$ cat src/rtl/call_stack_pkg.sv
// Shared definitions for the return-address stack: PC width, default
// stack depth, PC-select encodings, and the stack operation decode.
package call_stack_pkg;

  localparam int PC_W      = 16;
  localparam int RAS_DEPTH = 8;

  // Next-PC mux select; control pushes on CALL and pops on PC_SEL_RET.
  typedef enum logic [1:0] {
    PC_SEL_INC = 2'b00,
    PC_SEL_BR  = 2'b01,
    PC_SEL_JMP = 2'b10,
    PC_SEL_RET = 2'b11
  } pc_sel_e;

  // Stack operation seen in one cycle after priority resolution.
  typedef enum logic [2:0] {
    OP_NONE  = 3'd0,
    OP_PUSH  = 3'd1,
    OP_POP   = 3'd2,
    OP_REPL  = 3'd3,
    OP_FLUSH = 3'd4
  } stack_op_e;

  // Flush wins over everything; push+pop together becomes a replace.
  function automatic stack_op_e decode_op(input logic push, input logic pop,
                                          input logic flush);
    if (flush)            return OP_FLUSH;
    else if (push && pop) return OP_REPL;
    else if (push)        return OP_PUSH;
    else if (pop)         return OP_POP;
    else                  return OP_NONE;
  endfunction

endpackage

$ cat src/rtl/call_stack_if.sv
// Control-side bundle for the return-address stack.
interface call_stack_if #(
  parameter int DEPTH  = 8,
  parameter int ADDR_W = 16
);
  localparam int CNT_W = $clog2(DEPTH + 1);

  logic              push;
  logic              pop;
  logic              flush;
  logic [ADDR_W-1:0] push_data;
  logic [ADDR_W-1:0] stack_data;
  logic [CNT_W-1:0]  count;
  logic              empty;
  logic              full;
  logic              overflow;
  logic              underflow;

  // Decode/control side drives requests and observes the stack.
  modport master (
    output push, pop, flush, push_data,
    input  stack_data, count, empty, full, overflow, underflow
  );

  // The stack itself.
  modport slave (
    input  push, pop, flush, push_data,
    output stack_data, count, empty, full, overflow, underflow
  );
endinterface

$ cat src/rtl/call_stack_regfile.sv
// DEPTH x ADDR_W storage: one synchronous write port, one async read port.
// Contents are intentionally not reset.
module stack_regfile #(
  parameter int DEPTH  = 8,
  parameter int ADDR_W = 16,
  localparam int IDX_W = $clog2(DEPTH)
) (
  input  logic              clk,
  input  logic              we,
  input  logic [IDX_W-1:0]  waddr,
  input  logic [ADDR_W-1:0] wdata,
  input  logic [IDX_W-1:0]  raddr,
  output logic [ADDR_W-1:0] rdata
);

  logic [DEPTH-1:0][ADDR_W-1:0] mem_q, mem_d;

  // Next array contents: single entry overwritten on write enable.
  always_comb begin
    mem_d = mem_q;
    if (we) mem_d[waddr] = wdata;
  end

  // Array storage, no reset.
  always_ff @(posedge clk) begin
    mem_q <= mem_d;
  end

  assign rdata = mem_q[raddr];

endmodule

$ cat src/rtl/call_stack.sv
// Hardware return-address stack. Top of stack is read combinationally so
// the PC mux sees the RET target in the same cycle the pop is decoded.
module call_stack
  import call_stack_pkg::*;
#(
  parameter int DEPTH  = RAS_DEPTH,
  parameter int ADDR_W = PC_W
) (
  input  logic clk,
  input  logic rst,
  call_stack_if.slave bus
);

  localparam int CNT_W = $clog2(DEPTH + 1);
  localparam int IDX_W = $clog2(DEPTH);

  logic [CNT_W-1:0]  sp_q, sp_d;
  logic              ovf_q, ovf_d;
  logic              udf_q, udf_d;
  logic              is_empty, is_full;
  logic              we;
  logic [IDX_W-1:0]  waddr;
  logic [IDX_W-1:0]  top_idx;
  logic [ADDR_W-1:0] top_data;
  stack_op_e         op;

  assign is_empty = (sp_q == '0);
  assign is_full  = (sp_q == CNT_W'(DEPTH));
  assign top_idx  = IDX_W'(sp_q - CNT_W'(1));
  assign op       = decode_op(bus.push, bus.pop, bus.flush);

  // Pointer, sticky flags and write-port control for this cycle's op.
  always_comb begin
    sp_d  = sp_q;
    ovf_d = ovf_q;
    udf_d = udf_q;
    we    = 1'b0;
    waddr = IDX_W'(sp_q);
    case (op)
      OP_FLUSH: begin
        sp_d  = '0;
        ovf_d = 1'b0;
        udf_d = 1'b0;
      end
      OP_PUSH: begin
        if (is_full) begin
          ovf_d = 1'b1;
        end else begin
          we   = 1'b1;
          sp_d = sp_q + CNT_W'(1);
        end
      end
      OP_POP: begin
        if (is_empty) udf_d = 1'b1;
        else          sp_d  = sp_q - CNT_W'(1);
      end
      OP_REPL: begin
        // Empty: the pop half is rejected, the push half still lands at 0.
        we = 1'b1;
        if (is_empty) begin
          udf_d = 1'b1;
          waddr = '0;
          sp_d  = CNT_W'(1);
        end else begin
          waddr = top_idx;
        end
      end
      default: ;
    endcase
  end

  // Pointer and sticky flags; async reset empties the stack immediately.
  always_ff @(posedge clk or posedge rst) begin
    if (rst) begin
      sp_q  <= '0;
      ovf_q <= 1'b0;
      udf_q <= 1'b0;
    end else begin
      sp_q  <= sp_d;
      ovf_q <= ovf_d;
      udf_q <= udf_d;
    end
  end

  stack_regfile #(
    .DEPTH (DEPTH),
    .ADDR_W(ADDR_W)
  ) u_regfile (
    .clk  (clk),
    .we   (we),
    .waddr(waddr),
    .wdata(bus.push_data),
    .raddr(top_idx),
    .rdata(top_data)
  );

  assign bus.stack_data = is_empty ? '0 : top_data;
  assign bus.count      = sp_q;
  assign bus.empty      = is_empty;
  assign bus.full       = is_full;
  assign bus.overflow   = ovf_q;
  assign bus.underflow  = udf_q;

endmodule

$ cat src/flat_wrapper.sv
// flat-port wrapper written by rule: the top's interface ports become plain ports
module call_stack_flat import call_stack_pkg::*;
#(
  parameter int DEPTH  = RAS_DEPTH,
  parameter int ADDR_W = PC_W
)
  (clk, rst, bus_push, bus_pop, bus_flush, bus_push_data, bus_stack_data, bus_count, bus_empty, bus_full, bus_overflow, bus_underflow);
  call_stack_if #(.DEPTH(DEPTH), .ADDR_W(ADDR_W)) bus_i ();
  input  logic clk;
  input  logic rst;
  input wire logic [$bits(bus_i.push)-1:0] bus_push;
  input wire logic [$bits(bus_i.pop)-1:0] bus_pop;
  input wire logic [$bits(bus_i.flush)-1:0] bus_flush;
  input wire logic [$bits(bus_i.push_data)-1:0] bus_push_data;
  output wire logic [$bits(bus_i.stack_data)-1:0] bus_stack_data;
  output wire logic [$bits(bus_i.count)-1:0] bus_count;
  output wire logic [$bits(bus_i.empty)-1:0] bus_empty;
  output wire logic [$bits(bus_i.full)-1:0] bus_full;
  output wire logic [$bits(bus_i.overflow)-1:0] bus_overflow;
  output wire logic [$bits(bus_i.underflow)-1:0] bus_underflow;
  assign bus_i.push = bus_push;
  assign bus_i.pop = bus_pop;
  assign bus_i.flush = bus_flush;
  assign bus_i.push_data = bus_push_data;
  assign bus_stack_data = bus_i.stack_data;
  assign bus_count = bus_i.count;
  assign bus_empty = bus_i.empty;
  assign bus_full = bus_i.full;
  assign bus_overflow = bus_i.overflow;
  assign bus_underflow = bus_i.underflow;
  call_stack #(.DEPTH(DEPTH), .ADDR_W(ADDR_W)) u_core (.clk(clk), .rst(rst), .bus(bus_i));
endmodule
$ cat config.mk
export PLATFORM = ihp-sg13g2
export DESIGN_NAME = call_stack_flat
export DESIGN_NICKNAME = d
export VERILOG_FILES = /design/src/rtl/call_stack_pkg.sv /design/src/rtl/call_stack_if.sv /design/src/rtl/call_stack_regfile.sv /design/src/rtl/call_stack.sv /design/src/flat_wrapper.sv
export SDC_FILE = /design/constraint.sdc
export NUM_CORES = 1
export LEC_CHECK = 0
export BUFFER_PORTS_ARGS = -buffer_cell sg13g2_buf_1
export CAP_MARGIN = 25
export CELL_PAD_IN_SITES_DETAIL_PLACEMENT = 0
export CELL_PAD_IN_SITES_GLOBAL_PLACEMENT = 1
export CORE_MARGIN = 20
export CORE_UTILIZATION = 30
export DETAILED_ROUTE_END_ITERATION = 8
export MAX_ROUTING_LAYER = Metal4
export PLACE_DENSITY = 0.55
export REMOVE_ABC_BUFFERS = 1
export SYNTH_ARGS = -nofsm -noshare
export SYNTH_HDL_FRONTEND = slang
export SYNTH_SLANG_ARGS = --single-unit
$ cat constraint.sdc
create_clock -name clk -period 3.76 [get_ports clk]
set_clock_uncertainty 0.1 [all_clocks]
set_input_delay 0.94 -clock clk [delete_from_list [all_inputs] [get_ports clk]]
set_output_delay 0.94 -clock clk [all_outputs]
set_load 0.05 [all_outputs]
$ cat ihp-sg13g2_excerpts/config.mk
# From ihp-sg13g2/config.mk (excerpt)
# The design's config.mk overrides what is set with ?=.
export DONT_USE_CELLS += \
sg13g2_lgcp_1 \
sg13g2_sighold \
sg13g2_slgcp_1 \
sg13g2_dfrbp_2
export IO_PLACER_V ?= Metal2
export IO_PLACER_H ?= Metal3
export CORE_MARGIN ?= 17.5
export PLACE_DENSITY ?= 0.65
export MIN_ROUTING_LAYER    ?= Metal2
export MAX_ROUTING_LAYER    ?= Metal5
$ cat ihp-sg13g2_excerpts/tech.lef
# From ihp-sg13g2/lef/sg13g2_tech.lef (excerpt)
LAYER Metal2
  TYPE ROUTING ;
  DIRECTION VERTICAL ;
  PITCH 0.48 ;
  WIDTH 0.20 ;
END Metal2
LAYER Metal3
  TYPE ROUTING ;
  DIRECTION HORIZONTAL ;
  PITCH 0.42 ;
  WIDTH 0.20 ;
END Metal3
LAYER Metal4
  TYPE ROUTING ;
  DIRECTION VERTICAL ;
  PITCH 0.48 ;
  WIDTH 0.20 ;
END Metal4
LAYER Metal5
  TYPE ROUTING ;
  DIRECTION HORIZONTAL ;
  PITCH 0.42 ;
  WIDTH 0.20 ;
END Metal5
# From ihp-sg13g2/lef/sg13g2_stdcell.lef (excerpt)
SITE CoreSite
  CLASS CORE ;
  SIZE 0.48 BY 3.78 ;
END CoreSite
$ cat ihp-sg13g2_excerpts/setRC.tcl
# From ihp-sg13g2/setRC.tcl (excerpt)
# kohm/um and pF/um, for estimates until the routed wires are extracted.
set_layer_rc -layer Metal2 -resistance 2.53519E-03 -capacitance 1.69121E-04
set_layer_rc -layer Metal3 -resistance 1.54329E-03 -capacitance 1.82832E-04
set_layer_rc -layer Metal4 -resistance 6.31424E-04 -capacitance 1.66454E-04
set_layer_rc -layer Metal5 -resistance 6.84051E-04 -capacitance 8.57431E-05
set_wire_rc -signal -resistance 2.07259E-03 -capacitance 1.73072E-04
set_wire_rc -clock -resistance 2.48603E-03 -capacitance 1.44812E-04
$ cat ihp-sg13g2_excerpts/cells.lib
/* Excerpt of the cell library that the flow read, with its values unchanged. Cells: for some kinds
   of gate, the type with the most total area after synthesis of run 1. Some cells of the worst
   setup path after synthesis of run 1 are included. Some of that path's arcs have their delay
   table, in full. Further tables are examples, with their first few index points only. Other cells,
   attributes and tables are omitted. */
/* ihp-sg13g2/lib/sg13g2_stdcell_typ_1p20V_25C.lib */
library (sg13g2_stdcell_typ_1p20V_25C) {
  delay_model : table_lookup;
  capacitive_load_unit (1,pf);
  leakage_power_unit : "1pW";
  time_unit : "1ns";
  voltage_unit : "1V";
  nom_temperature : 25;
  nom_voltage : 1.2;
  operating_conditions (sg13g2_stdcell_typ_1p20V_25C) {
    process : 1;
    temperature : 25;
    voltage : 1.2;
  }
  power_lut_template (POWER_7x7ds1) {
    variable_1 : input_transition_time;
    variable_2 : total_output_net_capacitance;
  }
  lu_table_template (TIMING_DELAY_7x7ds1) {
    variable_1 : input_net_transition;
    variable_2 : total_output_net_capacitance;
  }
  power_lut_template (passive_POWER_7x1ds1) {
    variable_1 : input_transition_time;
  }
  cell (sg13g2_a21oi_1) {
    area : 9.072;
    cell_leakage_power : 114.477;
    pin (Y) {
      direction : "output";
      function : "!((A1*A2)+B1)";
      max_capacitance : 0.3;
    }
    pin (A1) {
      direction : "input";
      capacitance : 0.00301392;
      rise_capacitance : 0.00298592;
      fall_capacitance : 0.00304192;
    }
    pin (A2) {
      direction : "input";
      capacitance : 0.00304949;
      rise_capacitance : 0.00309582;
      fall_capacitance : 0.00300316;
    }
    pin (B1) {
      direction : "input";
      capacitance : 0.00287829;
      rise_capacitance : 0.0029488;
      fall_capacitance : 0.00280779;
    }
  }
  cell (sg13g2_buf_1) {
    area : 7.2576;
    pin (X) {
      direction : "output";
      function : "A";
      max_capacitance : 0.3;
      timing () {
        related_pin : "A";
        timing_sense : positive_unate;
        timing_type : combinational;
        cell_rise (TIMING_DELAY_7x7ds1) {
          index_1 ("0.0186, 0.0966, 0.174, 0.3294, 0.6408, 1.263, 2.5074");
          index_2 ("0.001, 0.0234, 0.039, 0.0648, 0.108, 0.18, 0.3");
          values ( \
            "0.0497009, 0.115315, 0.158891, 0.230819, 0.350969, 0.551218, 0.884669", \
            "0.0829743, 0.149228, 0.192875, 0.26469, 0.385024, 0.585176, 0.91895", \
            "0.103788, 0.170779, 0.214343, 0.286279, 0.406452, 0.606907, 0.940268", \
            "0.132908, 0.202704, 0.246186, 0.317797, 0.437829, 0.63809, 0.971759", \
            "0.172056, 0.249008, 0.292117, 0.363637, 0.483223, 0.683356, 1.01661", \
            "0.224761, 0.315172, 0.358203, 0.429152, 0.5489, 0.747993, 1.08054", \
            "0.295565, 0.406667, 0.45348, 0.525325, 0.64542, 0.845755, 1.1786" \
          );
        }
      }
    }
    pin (A) {
      direction : "input";
      capacitance : 0.00226339;
      rise_capacitance : 0.00229273;
      fall_capacitance : 0.00223405;
    }
  }
  cell (sg13g2_buf_8) {
    area : 23.5872;
    cell_leakage_power : 692.69;
    pin (X) {
      direction : "output";
      function : "A";
      max_capacitance : 2.4;
    }
    pin (A) {
      direction : "input";
      capacitance : 0.00856578;
      rise_capacitance : 0.00870885;
      fall_capacitance : 0.00842272;
    }
  }
  cell (sg13g2_dfrbpq_1) {
    area : 48.9888;
    cell_leakage_power : 510.516;
    pin (Q) {
      direction : "output";
      function : "IQ";
      max_capacitance : 0.3;
      timing () {
        related_pin : "CLK";
        timing_sense : non_unate;
        timing_type : rising_edge;
        cell_rise (TIMING_DELAY_7x7ds1) {
          index_1 ("0.0186, 0.0966, 0.174, 0.3294, 0.6408, 1.263, 2.5074");
          index_2 ("0.001, 0.0234, 0.039, 0.0648, 0.108, 0.18, 0.3");
          values ( \
            "0.156312, 0.221556, 0.264872, 0.336742, 0.456284, 0.655461, 0.98727", \
            "0.193883, 0.259702, 0.303134, 0.374646, 0.494267, 0.693571, 1.02603", \
            "0.219552, 0.28525, 0.328671, 0.400172, 0.519756, 0.718981, 1.05283", \
            "0.258003, 0.323679, 0.367198, 0.438686, 0.558207, 0.75734, 1.0894", \
            "0.313349, 0.378983, 0.422406, 0.494019, 0.613563, 0.812697, 1.14462", \
            "0.389671, 0.455303, 0.498808, 0.570266, 0.689911, 0.889149, 1.22102", \
            "0.492522, 0.55849, 0.601935, 0.673454, 0.793027, 0.992345, 1.32417" \
          );
        }
      }
    }
    pin (CLK) {
      direction : "input";
      capacitance : 0.00276968;
      rise_capacitance : 0.00296935;
      fall_capacitance : 0.00253673;
      internal_power () {
        rise_power (passive_POWER_7x1ds1) {
          index_1 ("0.0186, 0.0966");
          values ( \
            "0.0110468, 0.0106605" \
          );
        }
      }
    }
    pin (D) {
      direction : "input";
      capacitance : 0.00141962;
      rise_capacitance : 0.00140953;
      fall_capacitance : 0.00142972;
    }
    pin (RESET_B) {
      direction : "input";
      capacitance : 0.00508666;
      rise_capacitance : 0.00509659;
      fall_capacitance : 0.00507838;
    }
    ff (IQ,IQN) {
      clear : "RESET_B'";
      clocked_on : "CLK";
      next_state : "D";
    }
  }
  cell (sg13g2_mux2_1) {
    area : 18.144;
    cell_leakage_power : 246.339;
    pin (X) {
      direction : "output";
      function : "(!S*A0)+(S*A1)";
      max_capacitance : 0.3;
      internal_power () {
        related_pin : "S";
        rise_power (POWER_7x7ds1) {
          index_1 ("0.0186, 0.0966, 0.174");
          index_2 ("0.001, 0.0234");
          values ( \
            "0.00907677, 0.00945737", \
            "0.00898543, 0.00934673", \
            "0.00895423, 0.00924473" \
          );
        }
      }
    }
    pin (A0) {
      direction : "input";
      capacitance : 0.00278055;
      rise_capacitance : 0.00282301;
      fall_capacitance : 0.00273808;
    }
    pin (A1) {
      direction : "input";
      capacitance : 0.00288461;
      rise_capacitance : 0.0029269;
      fall_capacitance : 0.00284232;
    }
    pin (S) {
      direction : "input";
      capacitance : 0.00505031;
      rise_capacitance : 0.00509659;
      fall_capacitance : 0.00500403;
    }
  }
  cell (sg13g2_o21ai_1) {
    area : 9.072;
    cell_leakage_power : 126.64;
    pin (Y) {
      direction : "output";
      function : "!((A1+A2)*B1)";
      max_capacitance : 0.3;
    }
    pin (A1) {
      direction : "input";
      capacitance : 0.00337155;
      rise_capacitance : 0.00346418;
      fall_capacitance : 0.00327892;
    }
    pin (A2) {
      direction : "input";
      capacitance : 0.0033406;
      rise_capacitance : 0.00352754;
      fall_capacitance : 0.00315366;
    }
    pin (B1) {
      direction : "input";
      capacitance : 0.00320963;
      rise_capacitance : 0.00329962;
      fall_capacitance : 0.00311964;
    }
  }
}
# Word level (Yosys, flattened, before mapping)
# Cells that the tools add are included.
[word_totals] regBits=134 inputBits=21 out_inout_bits=24 wordCells=58
[op_classes] n_addsub=2 order_cmp=3 eq_ne=10 muxes=22 n_reduce_logical=10
[ops] op="$bwmux 128" n=1
[ops] op="$bmux 16 s3" n=1
[ops] op="$demux 16 s3" n=1
[ops] op="$mux 16" n=3
[ops] op="$pmux 4 s4" n=1
[ops] op="$mux 3" n=5
[ops] op="$mux 4" n=3
[ops] op="$lt 3x4->1 const B" n=2
[ops] op="$eq 3x2->1 const B" n=2
[ops] op="$ne 2x2->1 const B" n=3
[ops] op="$pmux 1 s2" n=3
[ops] op="$add 4x1->4 const B" n=1
[ops] op="$eq 4x4->1 const B" n=1
[ops] op="$logic_not 4->1" n=1
[ops] op="$ne 2x1->1 const B" n=2
[ops] op="$reduce_and 2->1" n=2
[ops] op="$reduce_and 4->1" n=1
[ops] op="$reduce_bool 2->1" n=2
[ops] op="$reduce_bool 4->1" n=1
[ops] op="$sub 4x1->4 const B" n=1
[ops] op="$eq 3x1->1 const B" n=1
[ops] op="$eq 3x3->1 const B" n=1
[ops] op="$ge 3x1->1 const B" n=1
[ops] op="$mux 1" n=3
[ops] op="other kinds (3)" n=4

# Depth between registers and ports, before layout
# Gate-level depths: netlist of run 1.
[depth] depth_word=11 ltp_mapped=8 ltp_nobuf=5

# Modules after synthesis
# Synthesis of run 1 repeated with hierarchy kept, for this count alone.
[unflattened] cells_unflattened=439 area_unflattened_um2=11944.2
[modules_own_cells] mod="stack_regfile" n_inst=1 cells_each=361 area_each_um2=10888.2
[modules_own_cells] mod="call_stack" n_inst=1 cells_each=78 area_each_um2=1056.0

# Least setup slack after synthesis of run 1
# OpenSTA, ideal clock, no wires.
[synth_path] kind="flip-flop to output port" startpoint="register u_core.sp_q[1] (netlist: u_core.bus.count[1])" endpoint="output port bus_stack_data[0]" arrival_ns=1.388 slack_ns=1.332 path_stages_with_launch=6 n_path_buf=2 path_cell_list="dfrbpq_1 buf_8 nor2b_2 buf_1 a22oi_1 a221oi_1"
[synth_via] elab_chain_cells=4 elab_cells_between_ends=5
[synth_rtl] element="start: declaration" line="call_stack.sv:17" rtl="logic [CNT_W-1:0] sp_q, sp_d;"
[synth_rtl] element="start signal: assignment" line="call_stack.sv:79" rtl="sp_q <= sp_d;"
[synth_rtl] element="$sub 4x1->4" line="call_stack.sv:29" rtl="assign top_idx = IDX_W'(sp_q - CNT_W'(1));"
[synth_rtl] element="$bmux 16 s3" line="call_stack_regfile.sv:29" rtl="assign rdata = mem_q[raddr];"
[synth_rtl] element="$mux 16 (not written as such)" line="call_stack_regfile.sv:29"
[synth_rtl] element="$mux 16 (*)" line="call_stack.sv:97" rtl="assign bus.stack_data = is_empty ? '0 : top_data;"
[synth_rtl] element="end: declaration" line="flat_wrapper.sv:15" rtl="output wire logic [$bits(bus_i.stack_data)-1:0] bus_stack_data;"
# Mark *: on every way between the ends. The rest lies on a longest branch, timed or not. The select of a mux whose other input is x is not followed.

# Worst setup path in the final report of run 1
[layout_path] startpoint="register u_core.sp_q[1] (netlist: u_core.bus.count[1])" endpoint="output port bus_stack_data[10]"
# Same word-level chain as after synthesis.

# Use of the excerpt's cells after synthesis of run 1
[synth_cells_by_type] lib_cell="dfrbpq_1" n=134 area_um2=6564.5
[synth_cells_by_type] lib_cell="mux2_1" n=156 area_um2=2830.5
[synth_cells_by_type] lib_cell="o21ai_1" n=45 area_um2=408.2
[synth_cells_by_type] lib_cell="a21oi_1" n=31 area_um2=281.2
[synth_cells_by_type] lib_cell="buf_8" n=11 area_um2=259.5
[synth_cells_by_type] lib_cell="buf_1" n=27 area_um2=196.0
[synth_cells_by_type] lib_cell="types not in the excerpt (23)" n=136 area_um2=1443.7
[synth_cells_by_type] lib_cell="total" n=540 area_um2=11983.6

# Cell delays on the worst setup path before layout of run 1
# OpenSTA, ideal clock, no wires.
[synth_launch] kind="flip-flop to output port" launch_clock_arrival_ns=0.0000
[synth_path_arcs] lib_cell="dfrbpq_1" arc="CLK to Q" edges="rise to rise" input_slew_ns=0.0000 output_load_pF=0.0587 arc_delay_ns=0.3107
[synth_path_arcs] lib_cell="buf_8" arc="A to X" edges="rise to rise" input_slew_ns=0.2446 output_load_pF=0.0203 arc_delay_ns=0.1425
[synth_path_arcs] lib_cell="nor2b_2" arc="B_N to Y" edges="rise to rise" input_slew_ns=0.0343 output_load_pF=0.0116 arc_delay_ns=0.1177
[synth_path_arcs] lib_cell="buf_1" arc="A to X" edges="rise to rise" input_slew_ns=0.0940 output_load_pF=0.0311 arc_delay_ns=0.1697
[synth_path_arcs] lib_cell="a22oi_1" arc="A2 to Y" edges="rise to fall" input_slew_ns=0.1350 output_load_pF=0.0029 arc_delay_ns=0.0981
[synth_path_arcs] lib_cell="a221oi_1" arc="B1 to Y" edges="fall to rise" input_slew_ns=0.0661 output_load_pF=0.0500 arc_delay_ns=0.5493
[synth_capture] arrival_ns=1.3880 t_required_ns=2.7200 slack_ns=1.3320

==> impl_metrics.ini, run 1 <==
[clocking]
cts_tree = done
htree_levels = 5
clock_latency_ns = 0.36
cts_made_buffers = 49
clk_pin_slew_worst_paths_ns = 0.03
ctsLongestPathBuffers = 3
cts_resized = 0
clkSinkCount = 134
root_buffer = buf_8
post-cts-setup-buffers = 0
ctsHoldBuffers = 0

[layout]
nets = 773
drive_above_1_share_pct = 7.41
antennaDiodeCount = 0
fill_cells = 2465
multiInputGateArea_um2 = 4630
register_area_um2 = 6560
layout_common_cells = mux2_1 (156), dfrbpq_1 (134), tiehi (128)
final_common_cell = mux2_1
syn2layout_area_growth_pct = 20.2

[drt]
dr_wl_metal3_um = 11200
drcViolationCount = 0
post_drt_wl_per_cell_um = 30.8
first_iter_violations = 145
wl_metal2_um = 12000
first_pass_iters = 4
via_count = 4393
wl_metal4_um = 68
detail-route-antenna-nets = 0
routed_via_density = 5.81
routed_wl_um = 23300

[sta]
max_freq_ghz = 0.325
hold_viol_final = 0
setup-tns-final_ns = 0
slew_violations = 0
setup_viol = 0
min_period_over_period_pct = 81.9
drv_fanout = 1
rsz0062_at_grt = false
relSlewSlack_pct = 79.8
fin_crit_ns = 3.08
tightest_slew_ns = 0.506

[critical_path]
worstPathArrival_ns = 2.04
cp-start-kind = flop
critPathMaxFanout = 8
path_class = flop to output port
required_ns = 2.72
setup.worst_path.end_class = output port

[grt]
grt_pass1_vias = 4958
grt_pass1_wl_um = 35800
antenna_found_initial = 0
grt_max_degree = 17
track_usage_pct = 7.62
grt_overflow = 0

[power_and_ir_drop]
pwr-share-seq_pct = 51.2
p_sw_uw = 733
powerDensity_nw_per_um2 = 297
ir_drop_uv = 8050
p_int_uw = 3550
finalPower_uw = 4280
p_clk_share_pct = 41.7
leakage_uw = 1.63
switching_share_pct = 17.1
combPwrFrac_pct = 7.1

[run]
cap_violations = 0

[floorplanning]
boundaryPins = 45
die_h_um = 240
fp.coreArea_um2 = 39200
initial_core_util_pct = 30.5
die_area_um2 = 57500
nWellTaps = 0
die_w_um = 240
rows = 52

[placement]
portBuffers = 44
detailed_place_hpwl_um = 16900
place_congestion = 0.606

[synth]
synthDistinctLibCells = 29
synth_cells = 540
syn_area_um2 = 12000
seq_area_frac_synth_pct = 54.8
yosysWarningCount = 1
synth_seq_cells = 134
syn-mean-instance-area_um2 = 22.2

[outcome]
status = complete, but fails checks
violations = fanout limit

[hold_path]
min_path_type = flop to flop
==> sequential cells by signal, indices dropped and copies added (netlist names) <==
register / cells
u_core.bus.underflow: 1
u_core.u_regfile.mem_q: 128
u_core.bus.overflow: 1
u_core.bus.count: 4
==> synth_stat cells, drive strengths merged <==
cell	number	share of area (%)
a21o	2	0.21
a21oi	31	2.3
a221oi	8	0.97
a22oi	14	1.3
and2	2	0.15
buf	58	5.9
dfrbpq	134	55
inv	14	0.64
mux2	156	24
mux4	4	1.3
nand2	15	0.91
nand2b	25	1.9
nand3	3	0.23
nand4	2	0.18
nor2	8	0.55
nor2b	6	0.51
nor3	6	0.58
nor4	1	0.091
o21ai	45	3.4
or2	3	0.23
or3	2	0.21
tiehi	1	0.061
==> final cells by class <==
type	instances	area share (%)
Sequential cell	134	45.6
Tie cell	128	6.45
Timing Repair Buffer	92	4.63
Clock inverter	6	0.227
Inverter	14	0.529
Multi-Input combinational cell	333	32.2
Clock buffer	49	10.4
==> power by group through the flow <==
| stage | registers [µW] | logic [µW] | clock network, µW |
|---|---|---|---|
| after CTS | 2200 | 308 | 1810 |
| after detailed placement | 2210 | 305 | 0 |
| after floorplan | 2200 | 221 | 0 |
| after global routing | 2210 | 338 | 1880 |
| after global placement | 2210 | 305 | 0 |
| final | 2190 | 304 | 1780 |
==> stage by stage <==
stage	setup slack, ns	instances	util, %	instance area, µm²	hold WS, ns
floorplan	0.581	609	-	12200	0.197
global placement	1.08	701	32.8	12900	0.171
detailed placement	1.04	701	32.8	12900	0.175
CTS	0.626	756	36.7	14400	0.182
global route	0.478	756	36.7	14400	0.206
finish	0.680	756	36.7	14400	0.176
==> worst paths after layout <==
path,end,start,cells past startpoint,slack (ns)
max reg2reg,u_core.u_regfile.mem_q[52],u_core.bus.count[1],6,1.64
min reg2reg,u_core.bus.underflow,u_core.bus.underflow,2,0.18
max in group asynchronous,u_core.bus.count[2],rst,2,2.68
min,u_core.bus.underflow,u_core.bus.underflow,2,0.18
max,bus_stack_data[10],u_core.bus.count[1],7,0.68
min in group asynchronous,u_core.bus.underflow,rst,2,0.85
==> critical path, cell delays in order, from the launching register on <==
cell,delay [ns]
dfrbpq_1,0.23
buf_1,0.23
buf_1,0.21
buf_1,0.19
buf_1,0.24
mux4_1,0.28
mux2_1,0.12
buf_1,0.18
==> per-layer routing <==
| metal | up-vias | global-route usage, % | part of all wire (%) |
|---|---|---|---|
| Metal1 | 2316 | - | - |
| Metal2 | 2057 | 12.5 | 52 |
| Metal3 | 20 | 9.76 | 48 |
| Metal4 | 0 | 0 | 0.29 |
| Metal5 | - | - | 0 |
==> logic make-up (layout without fill, tap and decap cells) <==
kind of cell	after synthesis	count (layout)	synth area share (%)
multiplexers	160	160	24.9
flip-flops	134	134	54.8
AO/OA/AOI/OAI	100	100	8.20
AND/OR/NAND/NOR	73	73	5.57
buffers and inverters	72	161	6.50
other	1	128	0.0606
Note: power is estimated with default switching activity, not from simulation.
==> run 2, diff against run 1 <==
==> constraint.sdc (replaced) <==
create_clock -name clk -period 2.9 [get_ports clk]
set_clock_uncertainty 0.1 [all_clocks]
set_input_delay 0.725 -clock clk [delete_from_list [all_inputs] [get_ports clk]]
set_output_delay 0.725 -clock clk [all_outputs]
set_load 0.05 [all_outputs]
==> impl_metrics.ini, run 2 (synthesized netlist as in run 1, its figures left out) <==
[clocking]
root_buffer = buf_8
htree_levels = 5
ctsHoldBuffers = 0
ctsLongestPathBuffers = 3
cts_made_buffers = 49
clock_latency_ns = 0.38
post-cts-setup-buffers = 0
clkSinkCount = 134
cts_tree = done
cts_resized = 0
clk_pin_slew_worst_paths_ns = 0.03

[layout]
nets = 777
regMostFlops = u_core.u_regfile.mem_q
register_area_um2 = 6560
syn2layout_area_growth_pct = 20.6
fill_cells = 2447
multiInputGateArea_um2 = 4630
largest_reg_flops = 128
final_common_cell = mux2_1
final_area_um2 = 14400
layout_common_cells = mux2_1 (156), dfrbpq_1 (134), tiehi (128)
antennaDiodeCount = 0
drive_above_1_share_pct = 8.29

[grt]
busiest_layer = Metal2
grt_max_degree = 17
antenna_found_initial = 0
grt_use_metal3_pct = 9.79
grt_overflow = 0
grt_pass1_vias = 4846
use_metal2_pct = 12.6
grt_pass1_wl_um = 35400
use_metal4_pct = 0
track_usage_pct = 7.67

[outcome]
status = complete, but fails checks
violations = fanout limit

[drt]
first_iter_violations = 198
dr_wl_metal3_um = 11400
post_drt_wl_per_cell_um = 30.7
via_count = 4345
detail-route-antenna-nets = 0
first_pass_iters = 4
drcViolationCount = 0
routed_wl_um = 23300
wl_metal4_um = 92
wl_metal2_um = 11800
routed_via_density = 5.72

[placement]
portBuffers = 44
postPlaceCellArea_um2 = 12900
detailed_place_hpwl_um = 17100
place_congestion = 0.610

[power_and_ir_drop]
combPwrFrac_pct = 7.1
p_clk_share_pct = 41.8
powerDensity_nw_per_um2 = 385
ir_drop_uv = 12800
switching_share_pct = 17.3
pwr-share-seq_pct = 51.1
p_int_uw = 4600
leakage_uw = 1.64
p_sw_uw = 960

[critical_path]
r2r_setup_slack_ns = 0.94
rr_endpoint = u_core.u_regfile.mem_q[118]
worstPathArrival_ns = 1.88
worstSetupStartpoint = u_core.bus.count[1]
required_ns = 2.08
regToRegStartpoint = u_core.bus.count[2]
cp-start-kind = flop
crit_end = bus_stack_data[12]
path_class = flop to output port
setup.worst_path.end_class = output port
critPathMaxFanout = 8
rr_worst_depth = 7

[sta]
max_freq_ghz = 0.370
hold-worst-slack_ns = 0.177
hold_viol_final = 0
tightest_slew_ns = 0.461
drv_fanout = 1
min_period_over_period_pct = 93.2
rsz0062_at_grt = false
fin_crit_ns = 2.70
setup-tns-final_ns = 0
relSlewSlack_pct = 81.6
setup_viol = 0
slew_violations = 0

[run]
cap_violations = 0

[floorplanning]
die_w_um = 240
fp.coreArea_um2 = 39200
initial_core_util_pct = 30.5
boundaryPins = 45
nWellTaps = 0
die_h_um = 240
die_area_um2 = 57500
rows = 52

[hold_path]
min_path_type = flop to flop
run 2: metal layers:
| layer | share of wire (%) | vias to the layer above |
|---|---|---|
| Metal1 | - | 2325 |
| Metal2 | 51 | 1994 |
| Metal3 | 49 | 26 |
| Metal4 | 0.39 | 0 |
| Metal5 | 0 | - |
run 2: worst max-delay path: stages (launching register included):
cell	delay [ns]
dfrbpq_1	0.24
buf_2	0.15
buf_2	0.15
buf_1	0.22
buf_1	0.18
mux4_1	0.25
mux2_1	0.12
buf_1	0.18
run 2: worst min-delay path by stage:
stage	to	from	cells past startpoint	slack [ns]
2_1_floorplan	u_core.u_regfile.mem_q[51]	u_core.u_regfile.mem_q[51]	1	0.20
3_3_place_gp	u_core.bus.underflow	u_core.bus.underflow	2	0.17
3_5_place_dp	u_core.bus.overflow	u_core.bus.overflow	2	0.17
4_1_cts	u_core.bus.overflow	u_core.bus.overflow	2	0.18
5_1_grt	u_core.bus.overflow	u_core.bus.overflow	2	0.20
6_report	u_core.bus.overflow	u_core.bus.overflow	2	0.18
run 2: stage by stage:
stage,power (µW),cells,utilization [%],setup WS [ns]
after global routing,5750,760,36.8,0.0354
after CTS,5610,760,36.8,0.137
final,5560,760,36.8,0.198
after detailed placement,3260,705,32.9,0.552
after global placement,3260,705,32.9,0.548
after floorplan,3140,609,-,-0.0645
run 2: layout make-up:
type,instances,area share (%)
inverters,14,0.527
tie cells,128,6.43
multi-input cells,333,32.1
flip-flops and latches,134,45.4
repair buffers,96,4.91
clock inverters,6,0.226
clock buffers,49,10.4
run 2: power by group through the flow:
stage	logic, µW	clock network, µW	registers (µW)
4_1_cts	401	2360	2850
2_1_floorplan	286	0	2850
3_3_place_gp	395	0	2860
6_report	395	2320	2840
5_1_grt	437	2450	2860
3_5_place_dp	398	0	2860
